`src/rtl/instr_fetch_queue.sv`:
```
// Instruction prefetch queue: owns the fetch PC, reads words over req/ack,
// buffers {pc, word} pairs and hands the head to the core via valid/ready.
//
// Ports:
//   CLOCK_50, reset (async, active-low)
//   pause, redirect, redirect_pc       : control from the core
//   mem_req, mem_addr, mem_ack, mem_rdata : instruction memory handshake
//   inst_valid, inst_ready, instruction, inst_pc, pc_plus4 : head to core
//   queue_count                        : current occupancy
module instr_fetch_queue #(
  parameter int          DEPTH    = 4,
  parameter logic [31:0] RESET_PC = 32'h0
) (
  input  logic                     CLOCK_50,
  input  logic                     reset,
  input  logic                     pause,
  input  logic                     redirect,
  input  logic [31:0]              redirect_pc,
  output logic                     mem_req,
  output logic [31:0]              mem_addr,
  input  logic                     mem_ack,
  input  logic [31:0]              mem_rdata,
  output logic                     inst_valid,
  input  logic                     inst_ready,
  output logic [31:0]              instruction,
  output logic [31:0]              inst_pc,
  output logic [31:0]              pc_plus4,
  output logic [$clog2(DEPTH):0]   queue_count
);

  localparam int AW = $clog2(DEPTH);
  localparam int CW = AW + 1;
  localparam logic [CW-1:0] FULL = CW'(DEPTH);

  typedef enum logic [1:0] {
    IDLE,
    REQ,
    DROP
  } state_t;

  typedef struct packed {
    logic [31:0] pc;
    logic [31:0] word;
  } entry_t;

  entry_t        fifo [DEPTH];
  entry_t        head;
  state_t        state;
  state_t        state_nx;
  logic [AW-1:0] rptr;
  logic [AW-1:0] wptr;
  logic [CW-1:0] count;
  logic [CW-1:0] count_nx;
  logic [31:0]   fpc;
  logic [31:0]   fpc_nx;
  logic [31:0]   addr_q;
  logic [31:0]   addr_nx;
  logic          push;
  logic          pop;
  logic          hold;
  logic          go;
  logic          unused_bits;

  assign unused_bits = ^redirect_pc[1:0];

  assign head        = fifo[rptr];
  assign mem_req     = (state != IDLE);
  assign mem_addr    = addr_q;
  assign queue_count = count;
  assign inst_valid  = (count != '0) && !pause;
  assign instruction = (count != '0) ? head.word : 32'h0;
  assign inst_pc     = (count != '0) ? head.pc : 32'h0;
  assign pc_plus4    = inst_pc + 32'd4;

  // A redirect kills both the word acked this cycle and any pop.
  assign push = (state == REQ) && mem_ack && !redirect;
  assign pop  = inst_valid && inst_ready && !redirect;
  // Request still outstanding into next cycle: address must not move.
  assign hold = (state != IDLE) && !mem_ack;

  always_comb begin
    count_nx = count;
    if (push && !pop) begin
      count_nx = count + CW'(1);
    end else if (pop && !push) begin
      count_nx = count - CW'(1);
    end
    if (redirect) begin
      count_nx = '0;
    end
  end

  always_comb begin
    fpc_nx = fpc;
    if (redirect) begin
      fpc_nx = {redirect_pc[31:2], 2'b00};
    end else if (push) begin
      fpc_nx = fpc + 32'd4;
    end
  end

  assign go      = !pause && (count_nx < FULL);
  assign addr_nx = hold ? addr_q : fpc_nx;

  always_comb begin
    state_nx = state;
    unique case (state)
      IDLE: begin
        if (!pause && (redirect || count < FULL)) begin
          state_nx = REQ;
        end
      end
      REQ: begin
        if (!mem_ack) begin
          if (redirect) begin
            state_nx = DROP;
          end
        end else begin
          state_nx = go ? REQ : IDLE;
        end
      end
      DROP: begin
        if (mem_ack) begin
          state_nx = go ? REQ : IDLE;
        end
      end
      default: state_nx = IDLE;
    endcase
  end

  always_ff @(posedge CLOCK_50 or negedge reset) begin
    if (!reset) begin
      state  <= IDLE;
      fpc    <= RESET_PC;
      addr_q <= RESET_PC;
      count  <= '0;
      rptr   <= '0;
      wptr   <= '0;
    end else begin
      state  <= state_nx;
      fpc    <= fpc_nx;
      addr_q <= addr_nx;
      count  <= count_nx;
      if (redirect) begin
        rptr <= '0;
        wptr <= '0;
      end else begin
        if (push) begin
          wptr <= wptr + AW'(1);
        end
        if (pop) begin
          rptr <= rptr + AW'(1);
        end
      end
    end
  end

  always_ff @(posedge CLOCK_50 or negedge reset) begin
    if (!reset) begin
      for (int i = 0; i < DEPTH; i++) begin
        fifo[i] <= '0;
      end
    end else if (push) begin
      fifo[wptr] <= '{pc: fpc, word: mem_rdata};
    end
  end

endmodule
```
`config.mk`:
```
export PLATFORM = asap7
export DESIGN_NAME = instr_fetch_queue
export DESIGN_NICKNAME = d
export VERILOG_FILES = /design/src/rtl/instr_fetch_queue.sv
export SDC_FILE = /design/constraint.sdc
export NUM_CORES = 1
export LEC_CHECK = 0
export CORE_ASPECT_RATIO = 1.5
export CORE_MARGIN = 1
export CORE_UTILIZATION = 45
export CORNER = WC
export DETAILED_ROUTE_END_ITERATION = 8
export DONT_BUFFER_PORTS = 1
export PLACE_DENSITY_LB_ADDON = 0.08
export SLEW_MARGIN = 20
export SYNTH_ARGS = -nofsm -noshare
export SYNTH_HDL_FRONTEND = slang
export SYNTH_SLANG_ARGS = --single-unit
```
`constraint.sdc`:
```
# times in ps, capacitances in fF
create_clock -name CLOCK_50 -period 643 [get_ports CLOCK_50]
set_input_delay 128.6 -clock CLOCK_50 [delete_from_list [all_inputs] [get_ports CLOCK_50]]
set_output_delay 128.6 -clock CLOCK_50 [all_outputs]
set_load 2 [all_outputs]
```
`asap7_excerpts/config.mk`:
```
# From asap7/config.mk (excerpt)
# A value set with ?= is a default, which the design's own settings replace.
export DONT_USE_CELLS          = *x1p*_ASAP7* *xp*_ASAP7*
export DONT_USE_CELLS          += SDF* ICG*
export PLACE_DENSITY ?= 0.60
export MIN_ROUTING_LAYER       ?= M2
export MIN_CLK_ROUTING_LAYER   ?= M4
export MAX_ROUTING_LAYER       ?= M7
```
`asap7_excerpts/tech.lef`:
```
# From asap7/lef/asap7_tech_1x_201209.lef (excerpt)
LAYER M1
  TYPE ROUTING ;
  DIRECTION VERTICAL ;
  PITCH 0.036 ;
  WIDTH 0.018 ;
END M1
LAYER M2
  TYPE ROUTING ;
  DIRECTION HORIZONTAL ;
  WIDTH 0.018 ;
  PITCH 0.045 0.036 ;
END M2
LAYER M3
  TYPE ROUTING ;
  DIRECTION VERTICAL ;
  PITCH 0.036 ;
  WIDTH 0.018 ;
END M3
LAYER M4
  TYPE ROUTING ;
  DIRECTION HORIZONTAL ;
  PITCH 0.048 ;
  WIDTH 0.024 ;
END M4
LAYER M5
  TYPE ROUTING ;
  DIRECTION VERTICAL ;
  PITCH 0.048 ;
  WIDTH 0.024 ;
END M5
LAYER M6
  TYPE ROUTING ;
  DIRECTION HORIZONTAL ;
  PITCH 0.064 ;
  WIDTH 0.032 ;
END M6
LAYER M7
  TYPE ROUTING ;
  DIRECTION VERTICAL ;
  PITCH 0.064 ;
  WIDTH 0.032 ;
  TYPE ROUTING ;
  DIRECTION VERTICAL ;
END M7
# From asap7/lef/asap7sc7p5t_28_R_1x_220121a.lef (excerpt)
SITE asap7sc7p5t
  CLASS CORE ;
  SIZE 0.054 BY 0.270 ;
END asap7sc7p5t
```
`asap7_excerpts/setRC.tcl`:
```
# From asap7/setRC.tcl (excerpt)
# kohm/um and fF/um, for estimates until the routed wires are extracted.
set_layer_rc -layer M2 -resistance 4.62311E-02 -capacitance 1.84542E-01
set_layer_rc -layer M3 -resistance 3.63251E-02 -capacitance 1.53955E-01
set_layer_rc -layer M4 -resistance 2.03083E-02 -capacitance 1.89434E-01
set_layer_rc -layer M5 -resistance 1.93005E-02 -capacitance 1.71593E-01
set_layer_rc -layer M6 -resistance 1.18619E-02 -capacitance 1.76146E-01
set_layer_rc -layer M7 -resistance 1.25311E-02 -capacitance 1.47030E-01
set_wire_rc -signal -resistance 3.23151E-02 -capacitance 1.73323E-01
set_wire_rc -clock -resistance 5.13971E-02 -capacitance 1.44549E-01
```
`asap7_excerpts/cells.lib`:
```
/* Parts of the Liberty data used for synthesis and timing (excerpt, values as in the source). It
   holds, for a selection of cell families, the type with the most total area after synthesis of the
   first run. It also covers part of the worst setup path after layout of the first run. Some of
   that path's arcs have their delay table, in full. Of an arc's conditions, only those that set its
   delay on the path are kept. The other tables are samples, cut to their first index points. Units
   and nominal conditions, the same in each file, are given once. Everything else is left out. */
/* asap7/lib/NLDM/asap7sc7p5t_AO_RVT_SS_nldm_211120.lib.gz */
library (asap7sc7p5t_AO_RVT_SS_nldm_211120) {
  delay_model : table_lookup;
  capacitive_load_unit (1,ff);
  leakage_power_unit : "1pW";
  time_unit : "1ps";
  voltage_unit : "1V";
  input_threshold_pct_fall : 50;
  input_threshold_pct_rise : 50;
  nom_temperature : 100;
  nom_voltage : 0.63;
  output_threshold_pct_fall : 50;
  output_threshold_pct_rise : 50;
  slew_lower_threshold_pct_fall : 10;
  slew_lower_threshold_pct_rise : 10;
  slew_upper_threshold_pct_fall : 90;
  slew_upper_threshold_pct_rise : 90;
  operating_conditions (PVT_0P63V_100C) {
    process : 1;
    temperature : 100;
    voltage : 0.63;
  }
  lu_table_template (delay_template_7x7_x1) {
    variable_1 : input_net_transition;
    variable_2 : total_output_net_capacitance;
  }
  cell (AO21x1_ASAP7_75t_R) {
    area : 0.08748;
    leakage_power () {
      value : 1595.57;
    }
    pin (Y) {
      direction : output;
      function : "(A1 * A2) + (B)";
      max_capacitance : 46.08;
    }
    pin (A1) {
      direction : input;
      capacitance : 0.514506;
    }
    pin (A2) {
      direction : input;
      capacitance : 0.528252;
    }
    pin (B) {
      direction : input;
      capacitance : 0.529141;
    }
  }
  cell (AO21x2_ASAP7_75t_R) {
    area : 0.10206;
    pin (Y) {
      direction : output;
      function : "(A1 * A2) + (B)";
      max_capacitance : 92.16;
      timing () {
        related_pin : "B";
        timing_sense : positive_unate;
        timing_type : combinational;
        when : "(!A1 * A2)";
        cell_rise (delay_template_7x7_x1) {
          index_1 ("5, 10, 20, 40, 80, 160, 320");
          index_2 ("1.44, 2.88, 5.76, 11.52, 23.04, 46.08, 92.16");
          values ( \
            "22.1918, 27.3728, 36.9322, 55.5655, 92.5565, 166.349, 313.865", \
            "24.0494, 29.1886, 38.7344, 57.4128, 94.4022, 168.219, 315.714", \
            "27.6767, 32.8423, 42.4477, 61.111, 98.126, 171.934, 319.459", \
            "34.3185, 39.5038, 49.1006, 67.7856, 104.816, 178.659, 326.168", \
            "43.6878, 49.0631, 58.7324, 77.4608, 114.496, 188.282, 335.818", \
            "56.7503, 62.4705, 72.2913, 90.956, 128.126, 201.948, 349.334", \
            "74.1093, 80.5104, 90.7741, 109.527, 146.493, 220.4, 368.491" \
          );
        }
      }
    }
    pin (A1) {
      direction : input;
      capacitance : 0.514953;
    }
    pin (A2) {
      direction : input;
      capacitance : 0.529686;
    }
    pin (B) {
      direction : input;
      capacitance : 0.530288;
    }
  }
}
/* asap7/lib/NLDM/asap7sc7p5t_OA_RVT_SS_nldm_211120.lib.gz */
library (asap7sc7p5t_OA_RVT_SS_nldm_211120) {
  cell (OA211x2_ASAP7_75t_R) {
    area : 0.11664;
    leakage_power () {
      value : 2244.72;
    }
    pin (Y) {
      direction : output;
      function : "(A1 * B * C) + (A2 * B * C)";
      max_capacitance : 92.16;
    }
    pin (A1) {
      direction : input;
      capacitance : 0.452518;
    }
    pin (A2) {
      direction : input;
      capacitance : 0.481403;
    }
    pin (B) {
      direction : input;
      capacitance : 0.364942;
    }
    pin (C) {
      direction : input;
      capacitance : 0.375156;
    }
  }
}
/* asap7/lib/NLDM/asap7sc7p5t_SEQ_RVT_SS_nldm_220123.lib */
library (asap7sc7p5t_SEQ_RVT_SS_nldm_220123) {
  power_lut_template (passive_power_template_7x1) {
    variable_1 : input_transition_time;
  }
  cell (DFFASRHQNx1_ASAP7_75t_R) {
    area : 0.37908;
    leakage_power () {
      value : 4004.39;
    }
    pin (QN) {
      direction : output;
      function : "IQN";
      max_capacitance : 46.08;
    }
    pin (CLK) {
      direction : input;
      capacitance : 0.433982;
      internal_power () {
        when : "(!D * !RESETN * !SETN * !QN)";
        rise_power (passive_power_template_7x1) {
          index_1 ("5, 10");
          values ( \
            "0.212268, 0.210696" \
          );
        }
      }
    }
    pin (D) {
      direction : input;
      capacitance : 0.527811;
    }
    pin (RESETN) {
      direction : input;
      capacitance : 0.704025;
    }
    pin (SETN) {
      direction : input;
      capacitance : 1.02641;
    }
    ff (IQN,IQNN) {
      clear : "!SETN";
      clocked_on : "CLK";
      next_state : "!D";
      preset : "!RESETN";
    }
  }
}
/* asap7/lib/NLDM/asap7sc7p5t_SIMPLE_RVT_SS_nldm_211120.lib.gz */
library (asap7sc7p5t_SIMPLE_RVT_SS_nldm_211120) {
  lu_table_template (delay_template_7x7_x1) {
    variable_1 : input_net_transition;
    variable_2 : total_output_net_capacitance;
  }
  power_lut_template (power_template_7x7_x1) {
    variable_1 : input_transition_time;
    variable_2 : total_output_net_capacitance;
  }
  cell (AND2x2_ASAP7_75t_R) {
    area : 0.08748;
    leakage_power () {
      value : 2258.46;
    }
    pin (Y) {
      direction : output;
      function : "(A * B)";
      max_capacitance : 92.16;
      internal_power () {
        related_pin : "B";
        rise_power (power_template_7x7_x1) {
          index_1 ("5, 10, 20");
          index_2 ("1.44, 2.88");
          values ( \
            "0.138848, 0.144898", \
            "0.13715, 0.142799", \
            "0.133599, 0.138831" \
          );
        }
      }
    }
    pin (A) {
      direction : input;
      capacitance : 0.447496;
    }
    pin (B) {
      direction : input;
      capacitance : 0.490388;
    }
  }
  cell (AND3x4_ASAP7_75t_R) {
    area : 0.20412;
    pin (Y) {
      direction : output;
      function : "(A * B * C)";
      max_capacitance : 184.32;
      timing () {
        related_pin : "B";
        timing_sense : positive_unate;
        timing_type : combinational;
        cell_rise (delay_template_7x7_x1) {
          index_1 ("5, 10, 20, 40, 80, 160, 320");
          index_2 ("2.88, 5.76, 11.52, 23.04, 46.08, 92.16, 184.32");
          values ( \
            "38.8474, 45.4142, 56.4179, 76.0468, 113.555, 187.797, 335.898", \
            "40.508, 47.0588, 58.0605, 77.6881, 115.203, 189.442, 337.545", \
            "43.2967, 49.8569, 60.8547, 80.4882, 118.002, 192.248, 340.349", \
            "48.4498, 54.9846, 65.9232, 85.5464, 123.071, 197.298, 345.405", \
            "57.2116, 63.9026, 75.0729, 94.7713, 132.344, 206.585, 354.698", \
            "69.4889, 76.3755, 87.7265, 107.765, 145.69, 219.986, 368.046", \
            "85.3764, 92.832, 104.691, 124.982, 162.848, 237.636, 385.92" \
          );
        }
      }
    }
    pin (A) {
      direction : input;
      capacitance : 0.929651;
    }
    pin (B) {
      direction : input;
      capacitance : 0.88764;
    }
    pin (C) {
      direction : input;
      capacitance : 0.919501;
    }
  }
  cell (NAND2x1_ASAP7_75t_R) {
    area : 0.08748;
    leakage_power () {
      value : 1019.9;
    }
    pin (Y) {
      direction : output;
      function : "(!A) + (!B)";
      max_capacitance : 46.08;
    }
    pin (A) {
      direction : input;
      capacitance : 0.924899;
    }
    pin (B) {
      direction : input;
      capacitance : 0.924444;
    }
  }
}
```
# Yosys cells after proc, flatten, opt, wreduce, memory -nomap -nowiden
# Index checks and enable logic that the tools add are counted.
# W data, S select, Z words.
# totals
out_inout_bits,133
ff_bits,329
inputBits,70
elab_cells,78
# op_classes
n_mux,23
order_cmp,5
n_addsub,6
reduce_logical,23
bitwise_logic,2
eq_ne,5
# ops
operator,n
$bwmux W256,1
$mux W64,3
$bmux W64 S2,1
$demux W64 S2,1
$mux W32,4
$add A32 B3 Y32 const B,2
$mux W2,8
$logic_and A1 B1 Y1,11
$mux W3,3
$ge A3 B3 Y1 const B,2
$lt A3 B3 Y1 const B,2
$not A2 Y3,2
$pmux W2 S3,1
$reduce_bool A2 Y1,3
$logic_not A1 Y1,5
$add A2 B1 Y2 const B,2
$ne A2 B2 Y1 const B,2
$add A3 B1 Y3 const B,1
$lt A3 B1 Y1 const B,1
$ne A3 B3 Y1 const B,1
$reduce_and A3 Y1,1
$reduce_bool A3 Y1,1
$sub A3 B1 Y3 const B,1
$eq A2 B1 Y1 const B,1
4 further kinds,4

# Depth between registers and ports, before layout
# Gate-level depths: netlist of the first run.
# depth
depth_word,13
depth_mapped,11
ltp_nobuf,7

# Least setup slack after synthesis of the first run
# Ideal clock, no wire load.
# synth_path
path_type,register to output
from,reg rptr[0]
to,out pc_plus4[29]
required_ps,514.4
path_slack_ps,-22.9
stages_incl_launch_ff,10
n_path_buf,3
arrival_ps,537.3
path_cell_list,DFFASRHQNx1 BUFx6f BUFx2 BUFx2 OA211x2 AO21x1 AND3x1 AND5x1 AND3x1 XOR2x1
# synth_via
elab_chain_cells,6
# synth_rtl
item,line_no,text
"start, declared",50,logic [AW-1:0] rptr;
"start signal, assigned",152,rptr <= rptr + AW'(1);
$not A2 Y3 (not written as such),66,assign head = fifo[rptr];
$bmux W64 S2,66,
$mux W64 (not written as such) (2 in series),66,
$mux W32,72,assign inst_pc = (count != '0) ? head.pc : 32'h0;
$add A32 B3 Y32,73,assign pc_plus4 = inst_pc + 32'd4;
"end, declared",27,"output logic [31:0] pc_plus4,"
# Every way passes these cells. The select of a mux whose other input is x is not followed.

# Worst setup path after layout of the first run
# layout_path
from,reg rptr[0]
to,out pc_plus4[22]
# The elaborated chain is that of the path after synthesis.

# The excerpt's cells in the synthesized netlist of the first run
# synth_cell_usage
cell,n,total_area_um2
DFFASRHQNx1,329,124.717
AND2x2,231,20.208
AO21x1,188,16.446
NAND2x1,171,14.959
OA211x2,102,11.897
AND3x4,1,0.204
AO21x2,1,0.102
types not in the excerpt (31),803,73.702
total,1826,262.236

# Worst setup path after layout of the first run, arc by arc
# With extracted wires. A load is pins plus wire; the timer also models wire resistance, so a delay can differ from the table's value at that load.
# layout_launch
path_type,register to output
launch_clock_arrival_ps,124.8
# layout_arcs
cell,arc,edge_in_out,input_wire_delay_ps,input_slew_ps,fanout,load_cap_fF,arc_delay_ps,t_out_ps
DFFASRHQNx1,CLK->QN,rise->fall,0.0,23.5,3,3.57,115.4,240.2
BUFx6f,A->Y,fall->fall,0.3,68.0,4,5.96,46.3,286.9
BUFx6f,A->Y,fall->fall,0.3,19.8,4,2.25,28.0,315.2
OR2x2,A->Y,fall->fall,0.1,11.0,1,0.49,33.7,348.9
OA211x2,B->Y,fall->fall,0.0,13.2,1,0.89,53.0,402.0
AOI211x1,B->Y,fall->rise,0.1,21.3,2,2.45,39.6,441.6
AND5x2,A->Y,rise->rise,0.4,73.8,3,4.64,73.9,515.9
AND3x4,B->Y,rise->rise,1.1,48.9,7,7.84,59.3,576.3
BUFx6f,A->Y,rise->rise,4.2,44.5,3,2.63,33.4,613.8
AND3x1,A->Y,rise->rise,0.1,13.6,1,0.58,33.5,647.4
AO21x2,B->Y,rise->rise,0.0,17.9,1,2.44,30.3,677.7
# layout_capture
arrival_ps,678.1
required_ps,514.4
path_slack_ps,-163.7

==> results of run 1 <==
## through the flow
| step | TNS (ps) | worst slack [ps] | power [mW] | std cells |
|---|---|---|---|---|
| floorplan | -80.2 | -17.3 | 1.50 | 2154 |
| global placement | -1016 | -54.0 | 1.64 | 2377 |
| detailed placement | -1087 | -59.5 | 1.65 | 2377 |
| CTS | -5104 | -168 | 2.02 | 2423 |
| global route | -6187 | -184 | 2.09 | 2465 |
| finish | -4965 | -164 | 2.02 | 2465 |
## report_power, final
| group | internal, mW | switching, mW | leakage (nW) | total, mW |
|---|---|---|---|---|
| registers | 0.655 | 0.0953 | 809 | 0.751 |
| clock network | 0.172 | 0.166 | 152 | 0.338 |
| logic | 0.474 | 0.455 | 2300 | 0.931 |
## cell families (layout without fill, tap and decap cells)
| logic type | after synthesis | count (layout) |
|---|---|---|
| xor+xnor | 41 | 41 |
| flops | 329 | 329 |
| simple gates | 600 | 601 |
| buf+inv | 310 | 402 |
| other cells | 1 | 329 |
| compound gates | 545 | 545 |
## area by class of cell
type                    instances  area share (%)
inverters                     142            2.09
repair inverters                1          0.0145
well taps                     218            2.10
tie cells                     329            4.76
clock buffers                  24            2.16
repair buffers                226            7.42
flip-flops and latches        329            41.2
clock inverters                 9           0.251
multi-input cells            1187            40.0
## timing repair
item / in CTS / in global routing
endpoints found under the setup margin: 86 / 79
cloned: 2 / 1
hold buffers: 3 / 30
endpoints found under the hold margin: 21 / 68
gates resized for setup: 88 / 29
pin swaps: 21 / 11
setup buffers: 8 / 11
## final timing paths
path | end | slack (ps) | depth (start not counted)
worst max-delay path | pc_plus4[22] | -164 | 10
worst min-delay path | fifo[197] | 7 | 1
worst max register to register | mem_addr[28] | 83 | 7
worst min register to register | fifo[183] | 100 | 2
max in group asynchronous | mem_addr[21] | 396 | 3
min in group asynchronous | fifo[198] | 30 | 2
## registers in the layout, indices dropped and copies added (netlist names)
signal       count
fifo           256
fpc             32
mem_addr        32
queue_count      3
rptr             2
state            2
wptr             2
## layer usage
| metal | track usage, % | vias up | wire, um |
|---|---|---|---|
| M1 | - | 6474 | - |
| M2 | 22.9 | 10200 | 2230 |
| M3 | 23.3 | 898 | 3290 |
| M4 | 2.49 | 138 | 513 |
| M5 | 1.94 | 0 | 155 |
| M6 | 0 | 0 | 0 |
| M7 | 0 | - | 0 |
## cells in the final DEF, fill, tap and decap left out, drive strengths merged, types with 2 or more instances in the layout
| cell type | count |
|---|---|
| OR5 | 8 |
| OA211 | 102 |
| AND4 | 5 |
| AND2 | 232 |
| NOR2 | 74 |
| AO211 | 8 |
| NAND2 | 171 |
| AOI21 | 109 |
| AND3 | 36 |
| OA22 | 2 |
| XNOR2 | 14 |
| AND5 | 6 |
| AOI211 | 7 |
| XOR2 | 27 |
| INV | 152 |
| NAND3 | 2 |
| OR4 | 16 |
| BUF | 250 |
| OA21 | 106 |
| OAI21 | 18 |
| AO21 | 189 |
| OR2 | 26 |
| TIEHI | 329 |
| AOI22 | 2 |
| DFFASRHQN | 329 |
| OR3 | 25 |
==> summary.md, run 1 <==
| Metric | Value |
|---|---|
| Slack of the critical path | -164 ps |
| Worst hold margin | approximately 6.7 ps |
| Crit end category | output pin |
| Vias | 17700 |
| Compound-Gate Fraction of Synth Area | 22.1% |
| Layout cell share with drive strength beyond 1 | between 30% and 40% |
| Final ANT Viol Nets | 0 |
| Startpoint of the worst hold path | mem_rdata[5] |
| Clk sinks | around 330 |
| Ys Warns | 1 |
| Detailed Place HPWL | roughly 4100 um |
| Maximum vdd drop | ~2300 uV |
| Die ar. | roughly 690 sq um |
| GRT Util Overall | a little over a tenth |
| Area added between synthesis and finish | 15.3% |
| Post-synthesis adder-cell area fraction | 0% |
| Pin count of the biggest net entering global routing | 79 |
| Post-synthesis sequential area ratio | a little under half |
| Simple-gate area share of the yosys netlist | a little over 20% |
| Post-synthesis xor/xnor area fraction | 2.54% |
| Status | finished with violations |
| Via-per-instance ratio | a little over 7 |
| Core Area | around 580 sq um |
| Clock buffer depth | 3 |
| LEAKAGE | ~3300 nW |
| DR WL/cell | 2.51 um |
| CTS tree | done |
| Hold Fails Final Rpt | 0 |
| Worst-path cell chain | BUFx6f -> BUFx6f -> OR2x2 -> OA211x2 -> AOI211x1 -> AND5x2 -> AND3x4 -> BUFx6f -> AND3x1 -> AO21x2 |
| Fin crit period | 807 ps |
| Chip Width | 21.7 um |
| Max_slew headroom | roughly a quarter |
| IO Pins | a little over 200 |
| Largest family of logic cells by synthesized area | compound AO/OA/AOI/OAI gates |
| CP max stage delay | 115 ps |
| # diodes | 0 |
| Final setup viols | 67 |
| Reg2reg start | fpc[7] |
| Failing checks | setup timing |
| Initial Util | approximately 45% |
| Final period util | 125% |
| Count of cell types in the netlist | 38 |
| Worst Path Required | a little over 500 ps |
| Slew @ Worst Pin | 243 ps |
| Synth top area share | a little under half |
| Placed inst area | 286 sq um |
| CP delay by family, top | simple AND/OR/NAND/NOR gates |
| Grt ovf | 0 |
| Worst path slowest cell | DFFASRHQNx1 |
| Design area | between 300 and 400 sq um |
| Worst min path class | primary input to register |
| Yosys reg bits | 329 |
| Max Slew Vio Count | 0 |
| Number of H-tree levels | 1 |
| WP data arrival | 678 ps |
| DR pass1 iterations | 5 |
| WL final | between 6000 and 7000 um |
| Clock skew | about 13 ps |
| Synth area leader | DFFASRHQNx1 |
| Row cnt | between 100 and 150 |
| CTS Buf Count | 19 |
| Asr flop ratio synth | 100% |
| Worst Path Buf+Inv | 3 |
| Synth area leaders | DFFASRHQNx1, AND2x2, AO21x1, NAND2x1, AOI21x1 |
| Filler Cells Inserted | approximately 3000 |
| Vias in the first global route | between 15000 and 20000 |
| FF/Latch Area | 125 sq um |
| CP Launch Type | register |
| First-pass GRT wire length | a little over 9000 um |
| Kind of critical path | register to output pin |
| Skew-Pair Late Insertion Delay | 128 ps |
| # port buffers | 0 |
| Cell area power density | 6680 mW/mm^2 |
| Fmax | ~1200 MHz |
| CP Launch Point | rptr[0] |
| Cell count after synthesis | around 1800 |
| Ranking of synthesized cells by instance count | DFFASRHQNx1, AND2x2, AO21x1 |
| Top FF cell, synth | DFFASRHQNx1 |
| Die height | around 32 um |
| Crit path max fanout | 7 |
| Multi-input logic area | ~120 sq um |
| Worst-path clk slew | 23 ps |
| Max-Cap Viols | 0 |
| Cell repeated most along the worst path | BUFx6f |
| Mean post-synth cell area | roughly 0.14 sq um |
| Cell with the most instances after synthesis | DFFASRHQNx1 |
| Final Wtd Congestion | around 0.58 |
| Drt initial violations | about 370 |
| Clock root buffer master | BUFx8 |
| Remaining DRCs | 0 |
| Unrepaired setup endpoints after global routing | true |
| Synthesized cell area | between 200 and 300 sq um |
| Post-layout util | 52.3% |
| Final net count | around 2300 |
Power figures use the tool's default switching activity.
==> inputs of run 2 (changes only) <==
CELL_PAD_IN_SITES_DETAIL_PLACEMENT = 1   (was not set)
CELL_PAD_IN_SITES_GLOBAL_PLACEMENT = 2   (was not set)
CORE_UTILIZATION = 39   (was 45)
==> summary.md, run 2 (same netlist as run 1, synthesis figures left out) <==
| Metric | Value |
|---|---|
| Place WS | -50.9 ps |
| Core Area | roughly 670 sq um |
| Reg with most FFs | fifo |
| # port buffers | 0 |
| Hold Fails Final Rpt | 0 |
| Cell repeated most along the worst path | BUFx12f |
| Status | finished with violations |
| Cell area power density | 6830 mW/mm^2 |
| Fmax | approximately 1200 MHz |
| IO Pins | 203 |
| Max reg flops | around 260 |
| Most frequent cells in the layout | DFFASRHQNx1, TIEHIx1, AND2x2 |
| Worst min path class | primary input to register |
| Via-per-instance ratio | slightly above 7 |
| Chip Width | between 20 and 25 um |
| Detailed Place HPWL | 4450 um |
| Final ANT Viol Nets | 0 |
| Layout cell share with drive strength beyond 1 | a little over a third |
| First-pass GRT wire length | between 10000 and 15000 um |
| CTS tree | done |
| Crit end category | output pin |
| Final net count | approximately 2300 |
| CTS Buf Count | 20 |
| WP data arrival | a little under 700 ps |
| Remaining DRCs | 0 |
| Die height | between 30 and 40 um |
| # diodes | 0 |
| Fin crit period | slightly above 800 ps |
| Crit path max fanout | 9 |
| Drt initial violations | 355 |
| Worst path slowest cell | DFFASRHQNx1 |
| Busiest grt layer | M2 |
| Clock skew | 14.7 ps |
| Worst-path clk slew | between 20 and 25 ps |
| Vias in the first global route | between 15000 and 20000 |
| Failing checks | setup timing |
| Maximum vdd drop | 2990 uV |
| Kind of critical path | register to output pin |
| Unrepaired setup endpoints after global routing | true |
| Non-Filler Instances | 2512 |
| Worst Path Required | about 500 ps |
| DR pass1 iterations | 3 |
| Row cnt | 117 |
| Setup TNS | -4762 ps |
| Pin count of the biggest net entering global routing | 198 |
| M2 Use GR | approximately a quarter |
| CP max stage delay | approximately 100 ps |
| CP Launch Type | register |
| Clock buffer depth | 3 |
| Area added between synthesis and finish | 17.7% |
| Grt ovf | 0 |
| Worst-path cell chain | BUFx6f -> BUFx12f -> BUFx12f -> OR2x2 -> OAI21x1 -> AO21x1 -> AND5x2 -> AND3x4 -> AND3x1 -> XOR2x1 |
| Slack of the critical path | -166 ps |
| GRT Util Overall | a little over a tenth |
| Vias | 18200 |
| Die ar. | between 700 and 800 sq um |
| Skew-Pair Late Insertion Delay | ~130 ps |
| M4 Usage GRT | under 10% |
| Slew @ Worst Pin | between 200 and 250 ps |
| Clk sinks | roughly 330 |
| DR WL/cell | roughly 2.8 um |
| Max_slew headroom | between 20% and 30% |
| Number of H-tree levels | 1 |
| Max-Cap Viols | 0 |
| WL final | 6920 um |
| Max Slew Vio Count | 0 |
| LEAKAGE | 3410 nW |
| Clock root buffer master | BUFx8 |
| Placed cells | roughly 2400 |
| Final setup viols | 51 |
| Initial Util | 39.3% |
| M3 Resource Use GR | 23.2% |
| Final Wtd Congestion | 0.546 |
| Final period util | 126% |
run 2: metal layers:
metal / vias to the layer above / wire (um)
M7: - / 0
M6: 0 / 0
M5: 0 / 135
M4: 116 / 491
M3: 738 / 3660
M2: 10800 / 2640
M1: 6534 / -
run 2: path summary, 6_finish.rpt:
check                                from           end  slack [ps]  cells after the start
setup / recovery                  rptr[0]  pc_plus4[29]        -166                     10
hold / removal                   redirect        fpc[4]           9                      1
setup reg to reg           queue_count[0]      state[0]          72                     10
hold reg to reg                 fifo[183]     fifo[183]          99                      2
max in group asynchronous           reset       fpc[18]         217                      6
min in group asynchronous           reset     fifo[198]          12                      2
run 2: stage by stage:
step / power (mW) / area [sq um] / utilization (%) / hold slack, ps
after floorplan: 1.50 / 278 / - / 97.9
after global routing: 2.19 / 309 / 46.3 / 0.790
after detailed placement: 1.67 / 287 / 43.0 / 100
after global placement: 1.66 / 287 / 43.0 / 100
after CTS: 2.10 / 305 / 45.8 / 0.352
final: 2.11 / 309 / 46.3 / 8.81
run 2: repair_timing:
action | CTS | global route
pin swaps | 25 | 21
endpoints found under the hold margin | 122 | 5
setup buffers | 16 | 6
hold buffers | 43 | 4
gates cloned | 12 | 0
gates resized for setup | 127 | 39
setup endpoints to repair | 91 | 87
run 2: layout make-up:
cell class | instances | area (sq um)
inverter | 142 | 6.31
clock inverter | 6 | 0.583
timing repair buffer | 255 | 26.8
tie | 329 | 14.4
multi-input combinational | 1187 | 121
clock buffer | 30 | 7.58
fill | 4184 | 358
sequential | 329 | 125
tap | 234 | 6.82
run 2: critical path: cells and delay by family, from the launching register on:
family | cells | cell delay [ps]
xor+xnor | 1 | 44
compound gates | 2 | 52
flops | 1 | 101
buf+inv | 3 | 109
simple gates | 4 | 231
run 2: power by group:
part	total [mW]	switching [mW]	leakage [nW]	internal, mW
combinational	0.988	0.476	2430	0.510
sequential	0.751	0.0946	809	0.655
clock	0.369	0.173	171	0.196
==> inputs of run 3 (changes only) <==
CORE_UTILIZATION = 43   (was 39)
clock period = 790 ps   (was 643 ps; I/O delays follow)
==> summary.md, run 3 (same netlist as run 1, synthesis figures left out) <==
| Metric | Value |
|---|---|
| CP delay by family, top | simple AND/OR/NAND/NOR gates |
| CP max stage delay | a little over 100 ps |
| Crit path max fanout | 37 |
| Via-per-instance ratio | approximately 7.3 |
| Filler Cells Inserted | between 3000 and 4000 |
| Clk sinks | around 330 |
| Area added between synthesis and finish | 10.1% |
| Drt initial violations | between 400 and 500 |
| Failing checks | setup timing |
| Slack of the critical path | -53.2 ps |
| CP Launch Point | rptr[0] |
| Final Wtd Congestion | approximately 0.54 |
| Clock buffer depth | 3 |
| Grt ovf | 0 |
| M4 routed WL | about 520 um |
| Remaining DRCs | 0 |
| Row cnt | approximately 110 |
| Most frequent cells in the layout | DFFASRHQNx1, TIEHIx1, AND2x2 |
| Unrepaired setup endpoints after global routing | true |
| WP data arrival | around 700 ps |
| DR WL/cell | ~2.7 um |
| CTS tree | done |
| Final ANT Viol Nets | 0 |
| CTS Buf Count | 18 |
| DR pass1 iterations | 4 |
| Overall power | 1.59 mW |
| Number of H-tree levels | 1 |
| Die height | 32.2 um |
| Vias | 17100 |
| Startpoint of the worst hold path | redirect |
| Final period util | 107% |
| Initial Util | between 40% and 50% |
| First-pass GRT wire length | around 9500 um |
| Fmax | around 1200 MHz |
| Skew-Pair Late Insertion Delay | roughly 130 ps |
| Worst-path clk slew | approximately 25 ps |
| Max-Cap Viols | 0 |
| Slew @ Worst Pin | between 200 and 250 ps |
| Chip Width | about 22 um |
| Worst min path class | primary input to register |
| Max Slew Vio Count | 0 |
| Worst-path cell chain | BUFx6f -> BUFx16f -> NAND2x1 -> OA211x2 -> OA21x2 -> BUFx2 -> AND2x2 -> AND5x1 -> AND3x1 -> XOR2x1 |
| Worst Path Required | ~630 ps |
| Final net count | ~2200 |
| Clock skew | about 12 ps |
| Setup TNS | -761 ps |
| Kind of critical path | register to output pin |
| Fin crit period | about 840 ps |
| Routed wl M3 | 3400 um |
| GRT Util Overall | about a tenth |
| Max reg flops | between 200 and 300 |
| IO Pins | between 200 and 250 |
| Crit end category | output pin |
| Worst path slowest cell | DFFASRHQNx1 |
| Worst Path Buf+Inv | 3 |
| Clock root buffer master | BUFx8 |
| LEAKAGE | ~3000 nW |
| Layout cell share with drive strength beyond 1 | a little under a third |
| Cell area power density | 5520 mW/mm^2 |
| Vias in the first global route | roughly 16000 |
| Detailed Place HPWL | about 4200 um |
| Status | finished with violations |
| Die ar. | slightly above 700 sq um |
| CP Launch Type | register |
| WL final | roughly 6400 um |
| # diodes | 0 |
| Maximum vdd drop | 2250 uV |
| Hold Fails Final Rpt | 0 |
| M2 WL | 2300 um |
| Max_slew headroom | between 20% and 30% |
| Reg with most FFs | fifo |
| Pin count of the biggest net entering global routing | approximately 160 |
| # port buffers | 0 |
| Final setup viols | 24 |
| Core Area | between 600 and 700 sq um |
| Reg2reg start | fpc[22] |
-- run 3: power by group --
part / total [mW] / internal (mW) / switching (mW)
Combinational: 0.694 / 0.341 / 0.350
Sequential: 0.619 / 0.533 / 0.0846
Clock: 0.281 / 0.148 / 0.133
-- run 3: routing by layer --
metal	part of all wire (%)	track usage [%]
M7	0	0
M6	0	0
M5	2.3	1.70
M4	8.1	3.18
M3	53	23.8
M2	36	22.5
-- run 3: final cells by class --
type	instances	area [sq um]	area share [%]
flip-flops and latches	329	125	43.2
multi-input cells	1187	120	41.5
tie cells	329	14.4	4.99
repair buffers	82	9.42	3.26
clock buffers	28	7.12	2.47
well taps	222	6.47	2.24
inverters	142	6.34	2.20
clock inverters	4	0.335	0.116
-- run 3: metrics by stage --
| step | setup slack [ps] | std cells | util (%) | area, sq um | hold WS (ps) |
|---|---|---|---|---|---|
| 6_report | -53.2 | 2323 | 47.9 | 289 | 24.7 |
| 5_1_grt | -75.2 | 2323 | 47.9 | 289 | 15.3 |
| 4_1_cts | -54.3 | 2320 | 47.6 | 287 | 19.4 |
| 3_5_place_dp | 19.2 | 2275 | 45.9 | 277 | 100 |
| 3_3_place_gp | 29.7 | 2275 | 45.9 | 277 | 100 |
| 2_1_floorplan | 94.7 | 2154 | - | 277 | 97.9 |
-- run 3: timing repair --
| action | 4_1_cts | 5_1_grt |
|---|---|---|
| pin swaps | 9 | 4 |
| setup buffers | 10 | 1 |
| hold buffers | 1 | 0 |
| setup endpoints to repair | 26 | 32 |
| gates cloned | 2 | 1 |
| gates resized for setup | 36 | 29 |
| hold endpoints to repair | 20 | 0 |
-- run 3: worst paths after layout --
path,end,slack (ps),cells past startpoint
worst max-delay path,pc_plus4[29],-53,10
worst min-delay path,fpc[0],25,1
worst max register to register,mem_addr[30],158,7
worst min register to register,fifo[176],100,2
max in group asynchronous,fpc[4],583,2
min in group asynchronous,fifo[194],33,1
-- run 3: worst register-to-register path, delay by kind of cell, from the launching register on --
family	cells	stage delay, ps
simple gates	5	356
flops	1	143
xor+xnor	1	58
compound gates	1	39
